File: config.mk
export PLATFORM = asap7
export DESIGN_NAME = mux_arb_n
export DESIGN_NICKNAME = d
export VERILOG_FILES = /design/src/rtl/mux_arb_n.sv
export SDC_FILE = /design/constraint.sdc
export NUM_CORES = 1
export LEC_CHECK = 0
export ABC_AREA = 1
export BUFFER_PORTS_ARGS = -buffer_cell BUFx2_ASAP7_75t_R
export CAP_MARGIN = 30
export CORE_ASPECT_RATIO = 0.9
export CORE_MARGIN = 3
export CORE_UTILIZATION = 50
export CORNER = TC
export CTS_BUF_LIST = BUFx8_ASAP7_75t_R BUFx16f_ASAP7_75t_R
export DETAILED_ROUTE_END_ITERATION = 10
export PLACE_DENSITY_LB_ADDON = 0.2
export SLEW_MARGIN = 30
export SYNTH_ARGS = -nofsm -noshare
export SYNTH_HDL_FRONTEND = slang
export SYNTH_SLANG_ARGS = --single-unit
export TNS_END_PERCENT = 100
File: constraint.sdc
# times in ps, capacitances in fF
create_clock -name clk -period 610 [get_ports clk]
set_input_delay 61 -clock clk [delete_from_list [all_inputs] [get_ports clk]]
set_output_delay 61 -clock clk [all_outputs]
set_load 0.5 [all_outputs]
File: src/rtl/mux_arb_n.sv
// N-channel arbitrating mux with one registered output stage.
// Fixed-priority or round-robin grant, locked across bursts.
module mux_arb_n #(
  parameter int WIDTH = 32,
  parameter int NCH   = 4,
  parameter int SELW  = 2,
  parameter int MODE  = 1
) (
  input  logic                   clk,
  input  logic                   rst,
  input  logic [NCH-1:0]         in_valid,
  input  logic [NCH*WIDTH-1:0]   in_data,
  input  logic [NCH-1:0]         in_last,
  output logic [NCH-1:0]         in_ready,
  output logic                   out_valid,
  output logic [WIDTH-1:0]       out_data,
  output logic [SELW-1:0]        out_sel,
  output logic                   out_last,
  input  logic                   out_ready
);

  typedef enum logic {
    ARB  = 1'b0,
    LOCK = 1'b1
  } state_t;

  state_t state;
  state_t state_nx;

  logic [SELW-1:0]  lock_ch;
  logic [SELW-1:0]  lock_ch_nx;
  logic [SELW-1:0]  rr_ptr;
  logic [SELW-1:0]  rr_ptr_nx;
  logic [SELW-1:0]  ptr_inc;

  logic [SELW-1:0]  fp_g;
  logic [SELW-1:0]  rr_g;
  logic [SELW-1:0]  arb_g;
  logic [SELW-1:0]  g;

  logic [2*NCH-1:0] dbl;
  logic [2*NCH-1:0] rot;
  logic [SELW:0]    rr_off;
  logic [SELW:0]    rr_sum;

  logic             ld;
  logic             acc;
  logic             g_valid;
  logic             g_last;
  logic [WIDTH-1:0] g_data;

  // fixed priority: lowest asserted index
  always_comb begin
    fp_g = '0;
    for (int i = NCH-1; i >= 0; i--) begin
      if (in_valid[i]) fp_g = SELW'(i);
    end
  end

  // round robin: rotate requests by rr_ptr, take first, wrap back
  always_comb begin
    dbl    = {in_valid, in_valid};
    rot    = dbl >> rr_ptr;
    rr_off = '0;
    for (int k = NCH-1; k >= 0; k--) begin
      if (rot[k]) rr_off = (SELW+1)'(k);
    end
    rr_sum = {1'b0, rr_ptr} + rr_off;
    if (rr_sum >= (SELW+1)'(NCH)) begin
      rr_sum = rr_sum - (SELW+1)'(NCH);
    end
    rr_g = SELW'(rr_sum);
  end

  // grant: locked channel wins during a burst
  always_comb begin
    arb_g = (MODE == 0) ? fp_g : rr_g;
    g     = (state == LOCK) ? lock_ch : arb_g;
  end

  // pick the granted channel's valid, last and data
  always_comb begin
    g_valid = 1'b0;
    g_last  = 1'b0;
    g_data  = '0;
    for (int i = 0; i < NCH; i++) begin
      if (SELW'(i) == g) begin
        g_valid = in_valid[i];
        g_last  = in_last[i];
        g_data  = in_data[i*WIDTH +: WIDTH];
      end
    end
  end

  // load enable and one-hot ready to the granted channel
  always_comb begin
    ld  = !out_valid || out_ready;
    acc = ld && g_valid;
    for (int i = 0; i < NCH; i++) begin
      in_ready[i] = acc && !rst && (SELW'(i) == g);
    end
  end

  // next pointer after the granted channel, wrapping to 0
  always_comb begin
    if (g == SELW'(NCH-1)) ptr_inc = '0;
    else                   ptr_inc = g + SELW'(1);
  end

  // lock FSM and round-robin pointer next state
  always_comb begin
    state_nx   = state;
    lock_ch_nx = lock_ch;
    rr_ptr_nx  = rr_ptr;
    unique case (state)
      ARB: begin
        if (acc && !g_last) begin
          state_nx   = LOCK;
          lock_ch_nx = g;
        end
      end
      LOCK: begin
        if (acc && g_last) state_nx = ARB;
      end
      default: state_nx = ARB;
    endcase
    if (MODE != 0 && acc && g_last) rr_ptr_nx = ptr_inc;
  end

  // arbitration state registers
  always_ff @(posedge clk or posedge rst) begin
    if (rst) begin
      state   <= ARB;
      lock_ch <= '0;
      rr_ptr  <= '0;
    end else begin
      state   <= state_nx;
      lock_ch <= lock_ch_nx;
      rr_ptr  <= rr_ptr_nx;
    end
  end

  // output slice: load on acceptance, drain when empty
  always_ff @(posedge clk or posedge rst) begin
    if (rst) begin
      out_valid <= 1'b0;
      out_data  <= '0;
      out_sel   <= '0;
      out_last  <= 1'b0;
    end else if (ld) begin
      out_valid <= acc;
      if (acc) begin
        out_data <= g_data;
        out_sel  <= g;
        out_last <= g_last;
      end
    end
  end

endmodule
======== Yosys cells after proc, flatten, opt, wreduce, memory -nomap -nowiden ========
Cells that the tools add are included.
Widths: inputs -> output; s select.
storage, ports and cells
  flip-flop bits (word level) ............. 41
  word-level logic and storage cells ...... 54
  output and inout port bits .............. 40
  bits of input ports ..................... 139
operators by class
  bitwise gates (word level) .............. 1
  shift operators ......................... 1
  $lt $le $gt $ge ......................... 1
  add/sub/neg operators ................... 3
  mux-type cells .......................... 22
  reduce and logical (&&, ||, !) cells .... 15
  equality and inequality tests ........... 4
operator list
  operator             number
  $mux 32              4
  $mux 1               10
  $mux 3               3
  $logic_and 1x1->1    8
  $mux 2               4
  $shr 8x2->4          1
  $eq 2x2->1 const A   2
  $reduce_and 2->1     2
  $add 2x3->3          1
  $ge 3x3->1 const B   1
  $logic_not 1->1      3
  $add 2x1->2 const B  1
  $eq 1x2->1 const A   1
  $eq 2x2->1 const B   1
  $logic_not 2->1      1
  $pmux 1 s2           1
  $sub 2x1->2 const B  1
  $logic_or 1x1->1     1
  $not 1->1            1

======== Longest topological paths before layout ========
Gate-level depths: netlist of run 1.
  depth in word-level cells ............... 18
  mapped depth ............................ 17
  mapped depth without buffers ............ 16

======== Worst setup path after synthesis of run 1 ========
OpenSTA, ideal clock, no wires.
  path kind ............................... register -> output
  start ................................... register rr_ptr[0]
  end ..................................... output port in_ready[0]
  cell stages (with the launch flop) ...... 18
  data required time ...................... 549.0 ps
  slack ................................... 109.6 ps
  data arrival time ....................... 439.4 ps
  path buffers ............................ 3
  path through ............................ DFFASRHQNx1 > BUFx12f > NAND2x1 > AOI21x1 > NOR2x2 > NAND2x2 > OAI21x1 > INVx2 > OAI21x1 > AOI21x1 > OAI21x1 > INVx2 > NAND2x1 > AOI21x1 > BUFx6f > BUFx12f > NAND2x2 > NOR2x2
between the ends
  longest elaborated chain between the ends .. 17
  elaborated cells on any way between the ends .. 21
  classes of those cells .................. add/sub (2); order compare (1); eq/ne (3); shift (1); mux (10); reduce/logical (4)
RTL lines
  element                                           line     text
  start: declaration                                32       logic [SELW-1:0] rr_ptr;
  start signal: assignment                          139      rr_ptr <= rr_ptr_nx;
  $shr 8x2->4                                       63       rot = dbl >> rr_ptr;
  $mux 2                                            66       if (rot[k]) rr_off = (SELW+1)'(k);
  $mux 3 (3 in series)                              66
  $add 2x3->3 (*)                                   68       rr_sum = {1'b0, rr_ptr} + rr_off;
  $ge 3x3->1 / $sub 2x1->2 (equally long branches)  69, 70
  $mux 2 (*)                                        69       if (rr_sum >= (SELW+1)'(NCH)) begin
  $mux 2 (*)                                        78       g = (state == LOCK) ? lock_ch : arb_g;
  $logic_not 2->1                                   87, 100
  $mux 1 (4 in series)                              87       if (SELW'(i) == g) begin
  $logic_and 1x1->1                                 98       acc = ld && g_valid;
  $logic_and 1x1->1                                 100      in_ready[i] = acc && !rst && (SELW'(i) == g);
  $logic_and 1x1->1 (*)                             100
  end: declaration                                  14       output logic [NCH-1:0] in_ready,
Mark *: on every way between the ends. The rest lies on a longest branch, timed or not.

======== Worst setup path after layout of run 1 ========
Same ends and word-level chain as after synthesis.

==> results_dict.tcl, run 1 <==
set metrics [dict create \
    outcome "completed" \
    place_congestion 0.540 \
    yosys.cell_count.top_type "NOR2x1" \
    cp-end-kind "output pin" \
    grt_use_total 0.0704 \
    pin_count 179 \
    ys.flop_type "DFFASRHQNx1" \
    max_freq_mhz 1720 \
    holdPathStages 4 \
    ys_seq_area_frac 0.297 \
    synth_area_leader_cell "DFFASRHQNx1" \
    synth_top_area_frac 0.297 \
    detail-route-antenna-nets 0 \
    fin_util 0.671 \
    overflow 0 \
    rr_startpoint "rr_ptr[0]" \
    ys_top_cells_by_count "NOR2x1 (89), AO22x1 (64), INVx1 (54)" \
    dpl_cell_area_um2 66.9 \
    vias 4497 \
    path_clk_slew_ps 16 \
    grt_max_degree 70 \
    dieArea_um2 264 \
    final_cell_area_um2 68.1 \
    rows 35 \
    clk_path_buf_depth 2 \
    drc 0 \
    antenna_cells 0 \
    period_needed_ps 582 \
    crit_top_cell "OAI21x1" \
    fin_ws_ps 27.7 \
    synth_area_um2 52.4 \
    startpoint_type "register" \
    synthToLayoutAreaGrowth_pct 30.2 \
    port_buffers 178 \
    r2r-end "out_data[31]" \
    syn_inst 407 \
    setup_viol 0 \
    grt_pass1_wl_mm 2.32 \
    cts_tree "built" \
    post_drt_wl_per_cell_um 2.33 \
    async_flop_share 1.00 \
    cts.sinks 41 \
    rr_worst_depth 14 \
    die_h_um 15.7 \
    fin_nets 753 \
    tightest_slew_ps 192 \
    worst_clock_skew_ps 2.87 \
    hold_path.class "input pin to register" \
    drtPass1Iterations 2 \
    critPathKind "register to output pin" \
    postSynthAreaPerCell_um2 0.129 \
    regToRegSetupSlack_ps 57 \
    final_layout_size_suffix_gt1_frac 0.350 \
    rsz0062_at_grt "false" \
    drt_wl_total_mm 1.60 \
    worst_path_max_delay_cell "DFFASRHQNx1" \
    start_util 0.516 \
    ys_types 23 \
    period_share 0.955 \
    finalHoldViolations 0 \
    crit_required_ps 549 \
    via_per_inst 6.56 \
    die-width_um 16.8 \
    min-delay-start "out_ready" \
    cts_setup_buffers 0 \
    path_cells "BUFx3 > NOR2x1 > OAI21x1 > NAND2x2 > OAI21x1 > NAND3x1 > AOI21x1 > NOR2x2 > INVx3 > OAI21x1 > OAI21x1 > AOI21x1 > NAND2x2 > NOR2x2 > BUFx2" \
    drt-initial-drc-count 100 \
    min_to "out_valid" \
    ys.warnings.count 1 \
    ys_ff_latch 41 \
    clock-root-buffer "BUFx8" \
    maxSlewHeadroom 0.399 \
    htree_levels 2 \
    clk_latency_ps 48 \
    max_stage_delay_ps 85 \
    synthTopCellsByArea "DFFASRHQNx1 (30%), AO22x1 (16%), NOR2x1 (15%)" \
    arrival_ps 521 \
    final.setup.tns_ps 0 \
    finalMaxSlewViolations 0 \
    post-place-ws_ps 56.0 \
    maxCapViolations 0 \
    dp_hpwl_mm 1.37 \
    first_global_vias 4193 \
    core_um2 102 \
    path_max_fanout 9 \
    numCtsBuffers 5 \
]
## per-layer routing
metal  GRT usage  wire length (µm)
M4        0.0596               307
M5        0.0483               195
M6             0                 0
M3         0.110               589
M2         0.135               505
M7             0                 0
## final cells by class
class	instances	area [µm²]
Tie cell	41	1.79
Clock inverter	2	0.160
Sequential cell	41	15.5
Timing Repair Buffer	184	13.6
Multi-Input combinational cell	283	31.3
Clock buffer	6	1.05
Inverter	58	2.64
Tap cell	70	2.04
Fill cell	549	33.4
## how the worst max path moves through the flow
stage,startpoint,endpoint,slack [ps],cells past startpoint
finish,rr_ptr[0],in_ready[0],28,15
global route,rr_ptr[0],in_ready[0],7,16
CTS,rr_ptr[0],in_ready[0],30,15
detailed placement,rr_ptr[0],rr_ptr[1],56,16
global placement,rr_ptr[0],rr_ptr[1],64,16
floorplan,rr_ptr[0],in_ready[0],110,17
## cells in the final DEF (no fill, tap or decap), types with 7 or more instances in the layout
| cell | synthesis | layout |
|---|---|---|
| AO22x1 | 64 | 64 |
| AOI21x1 | 50 | 50 |
| BUFx2 | 13 | 178 |
| DFFASRHQNx1 | 41 | 41 |
| INVx1 | 54 | 53 |
| NAND2x1 | 21 | 20 |
| NOR2x1 | 89 | 89 |
| NOR2x2 | 7 | 7 |
| OAI21x1 | 31 | 31 |
| TIEHIx1 | 1 | 41 |
## metrics by stage
step           cells  hold WS (ps)
2_1_floorplan    447          59.9
3_3_place_gp     677          63.3
3_5_place_dp     677          65.8
4_1_cts          685          46.9
5_1_grt          685          47.7
6_report         685          48.8
## registers in the layout (all words and copies together), names as in the netlist
register / flops
out_data: 32
lock_ch: 2
out_sel: 2
rr_ptr: 2
out_last: 1
out_valid: 1
state: 1
## cell families (layout without fill, tap and decap cells)
group / Yosys count / after routing / share of synthesized area
and+or+nand+nor: 132 / 132 / 0.243
buffers and inverters: 82 / 250 / 0.106
other: 1 / 41 / 0.000835
AOI/OAI and AO/OA: 151 / 151 / 0.353
DFF: 41 / 41 / 0.297
## critical path, delay by kind of cell (launching register included)
kind / cells / cell delay (ps)
AOI/OAI and AO/OA: 6 / 144
buffers and inverters: 3 / 90
DFF: 1 / 85
and+or+nand+nor: 6 / 149
## what timing repair did
item | 4_1_cts | 5_1_grt
hold buffers | 0 | 0
setup endpoints to repair | 0 | 2
gates resized for setup | 0 | 1
Power of run 1 is not shown: default switching activity piles up to over one toggle a cycle in this logic, so the estimate is an artifact.
==> inputs of run 2 (changes only) <==
ABC_AREA = not set   (was 1)
==> results_dict.tcl, run 2 <==
set metrics [dict create \
    vias 5201 \
    fin_cells 741 \
    p_int_mw 0.561 \
    cp-end-kind "output pin" \
    die-width_um 17.2 \
    start_util 0.522 \
    cts.hold.buffers_added 0 \
    drtPass1Iterations 4 \
    first_global_vias 4750 \
    ys_ff_latch 41 \
    hold_path.class "input pin to register" \
    fin_ws_ps 37.9 \
    final.setup.tns_ps 0 \
    dp_cells 733 \
    place_congestion 0.535 \
    arrival_ps 511 \
    numCtsBuffers 5 \
    post-place-ws_ps 95.1 \
    layout_commonest_cell "BUFx2" \
    largest_reg_flops 32 \
    grt_pass1_wl_mm 2.69 \
    grt_max_degree 46 \
    final_cell_mix "BUFx2 (178), AND2x2 (111), AO21x1 (48), INVx1 (42)" \
    period_needed_ps 572 \
    finalMaxSlewViolations 0 \
    synthTopCellsByArea "DFFASRHQNx1 (27%), AND2x2 (17%), AO21x1 (7.4%)" \
    via_per_inst 7.02 \
    path_max_fanout 43 \
    cts_setup_buffers 0 \
    detail-route-antenna-nets 0 \
    post_drt_wl_per_cell_um 2.48 \
    pwr-share-comb 0.751 \
    path_clk_slew_ps 18 \
    postSynthAreaPerCell_um2 0.118 \
    final_layout_size_suffix_gt1_frac 0.564 \
    clk_path_buf_depth 2 \
    seqPwrFrac 0.181 \
    p_sw_frac 0.399 \
    die_h_um 16.1 \
    ys.flop_type "DFFASRHQNx1" \
    core_um2 109 \
    yosys.cell_count.top_type "AND2x2" \
    dieArea_um2 277 \
    clkPwrFrac 0.068 \
    period_share 0.938 \
    synth_top_area_frac 0.274 \
    cts_tree "built" \
    port_buffers 178 \
    rows 36 \
    finalHoldViolations 0 \
    async_flop_share 1.00 \
    rsz0062_at_grt "false" \
    antenna_cells 0 \
    ys_seq_area_frac 0.274 \
    fin_nets 807 \
    crit_required_ps 549 \
    synth_area_leader_cell "DFFASRHQNx1" \
    outcome "completed" \
    clock-root-buffer "BUFx8" \
    startpoint_type "register" \
    critPathKind "register to output pin" \
    grt_use_total 0.0753 \
    overflow 0 \
    maxSlewHeadroom 0.377 \
    maxCapViolations 0 \
    worst_clock_skew_ps 3.19 \
    drc 0 \
    dp_hpwl_mm 1.45 \
    synthToLayoutAreaGrowth_pct 25.8 \
    power.density_nw_per_um2 13100 \
    pin_count 179 \
    tightest_slew_ps 199 \
    power.switching_mw 0.372 \
    power.leakage_nw 52.3 \
    clk_latency_ps 49 \
    ys.warnings.count 1 \
    ys_top_cells_by_count "AND2x2 (111), AO21x1 (48), INVx1 (43)" \
    hold_slack_ps 23.5 \
    fin_util 0.657 \
    syn_inst 482 \
    setup_viol 0 \
    max_freq_mhz 1750 \
    vdd_drop_max_mv 5.33 \
    largest_register "out_data" \
    ys_types 34 \
    cts_resized 0 \
    synth_area_um2 56.7 \
    drt-initial-drc-count 124 \
    htree_levels 2 \
    cts.sinks 41 \
    drt_wl_total_mm 1.84 \
]
-- run 2: cell count changes after synthesis, sizes merged, moves of 14 or more --
cell   delta
OR5      +33
OA21     +33
NOR2     -89
AOI21    -46
INV      -14
OAI21    -28
AO21     +65
BUF      +23
AO22     -62
AND2    +107
NAND2    -16
AND3     +36
-- run 2: power by group through the flow --
stage | Clock [mW] | Sequential (mW) | Combinational, mW
after detailed placement | 0 | 0.171 | 0.699
after global placement | 0 | 0.170 | 0.691
after CTS | 0.0641 | 0.169 | 0.701
after floorplan | 0 | 0.160 | 0.631
final | 0.0635 | 0.169 | 0.700
after global routing | 0.0669 | 0.171 | 0.733
-- run 2: final timing paths --
check,slack [ps],cells after the start,start,to
max,38,10,rr_ptr[0],in_ready[2]
min,23,2,out_ready,out_valid
max reg2reg,97,8,state,rr_ptr[1]
min reg2reg,64,1,out_valid,out_valid
max in group asynchronous,515,2,rst,out_data[5]
min in group asynchronous,51,2,rst,out_data[15]
-- run 2: critical path, cell delays in order (launching register included) --
cell and delay, ps:
DFFASRHQNx1 105, INVx2 31, OA211x2 50, AOI221x1 30
AND2x2 37, AOI211x1 23, AOI221x1 27, BUFx3 65
AND2x2 38, AND4x1 31, BUFx2 20
-- run 2: stage by stage --
stage | cell area, µm² | total power [mW]
3_5_place_dp | 70.2 | 0.870
6_report | 71.4 | 0.933
3_3_place_gp | 70.2 | 0.861
2_1_floorplan | 58.5 | 0.790
4_1_cts | 71.4 | 0.934
5_1_grt | 71.4 | 0.971
-- run 2: area by class of cell --
cell class / count / area (µm²)
clock inverters: 2 / 0.160
repair buffers: 186 / 13.7
fillers: 638 / 37.3
well taps: 72 / 2.10
tie cells: 41 / 1.79
inverters: 44 / 1.95
flip-flops and latches: 41 / 15.5
clock buffers: 6 / 1.05
multi-input cells: 349 / 35.0
-- run 2: logic make-up (layout without fill, tap and decap cells) --
kind of cell | Yosys count | in the layout | synth area share
AND/OR/NAND/NOR | 214 | 214 | 0.353
AO/OA/AOI/OAI | 132 | 132 | 0.256
buffers and inverters | 91 | 238 | 0.107
flip-flops | 41 | 41 | 0.274
XOR/XNOR | 3 | 3 | 0.00874
other | 1 | 41 | 0.000771
-- run 2: layer usage --
layer	routed length (µm)	GRT usage
M2	656	0.159
M4	324	0.0571
M7	0	0
M6	0	0
M5	172	0.0431
M3	685	0.117
(Power assumes the default switching activity.)
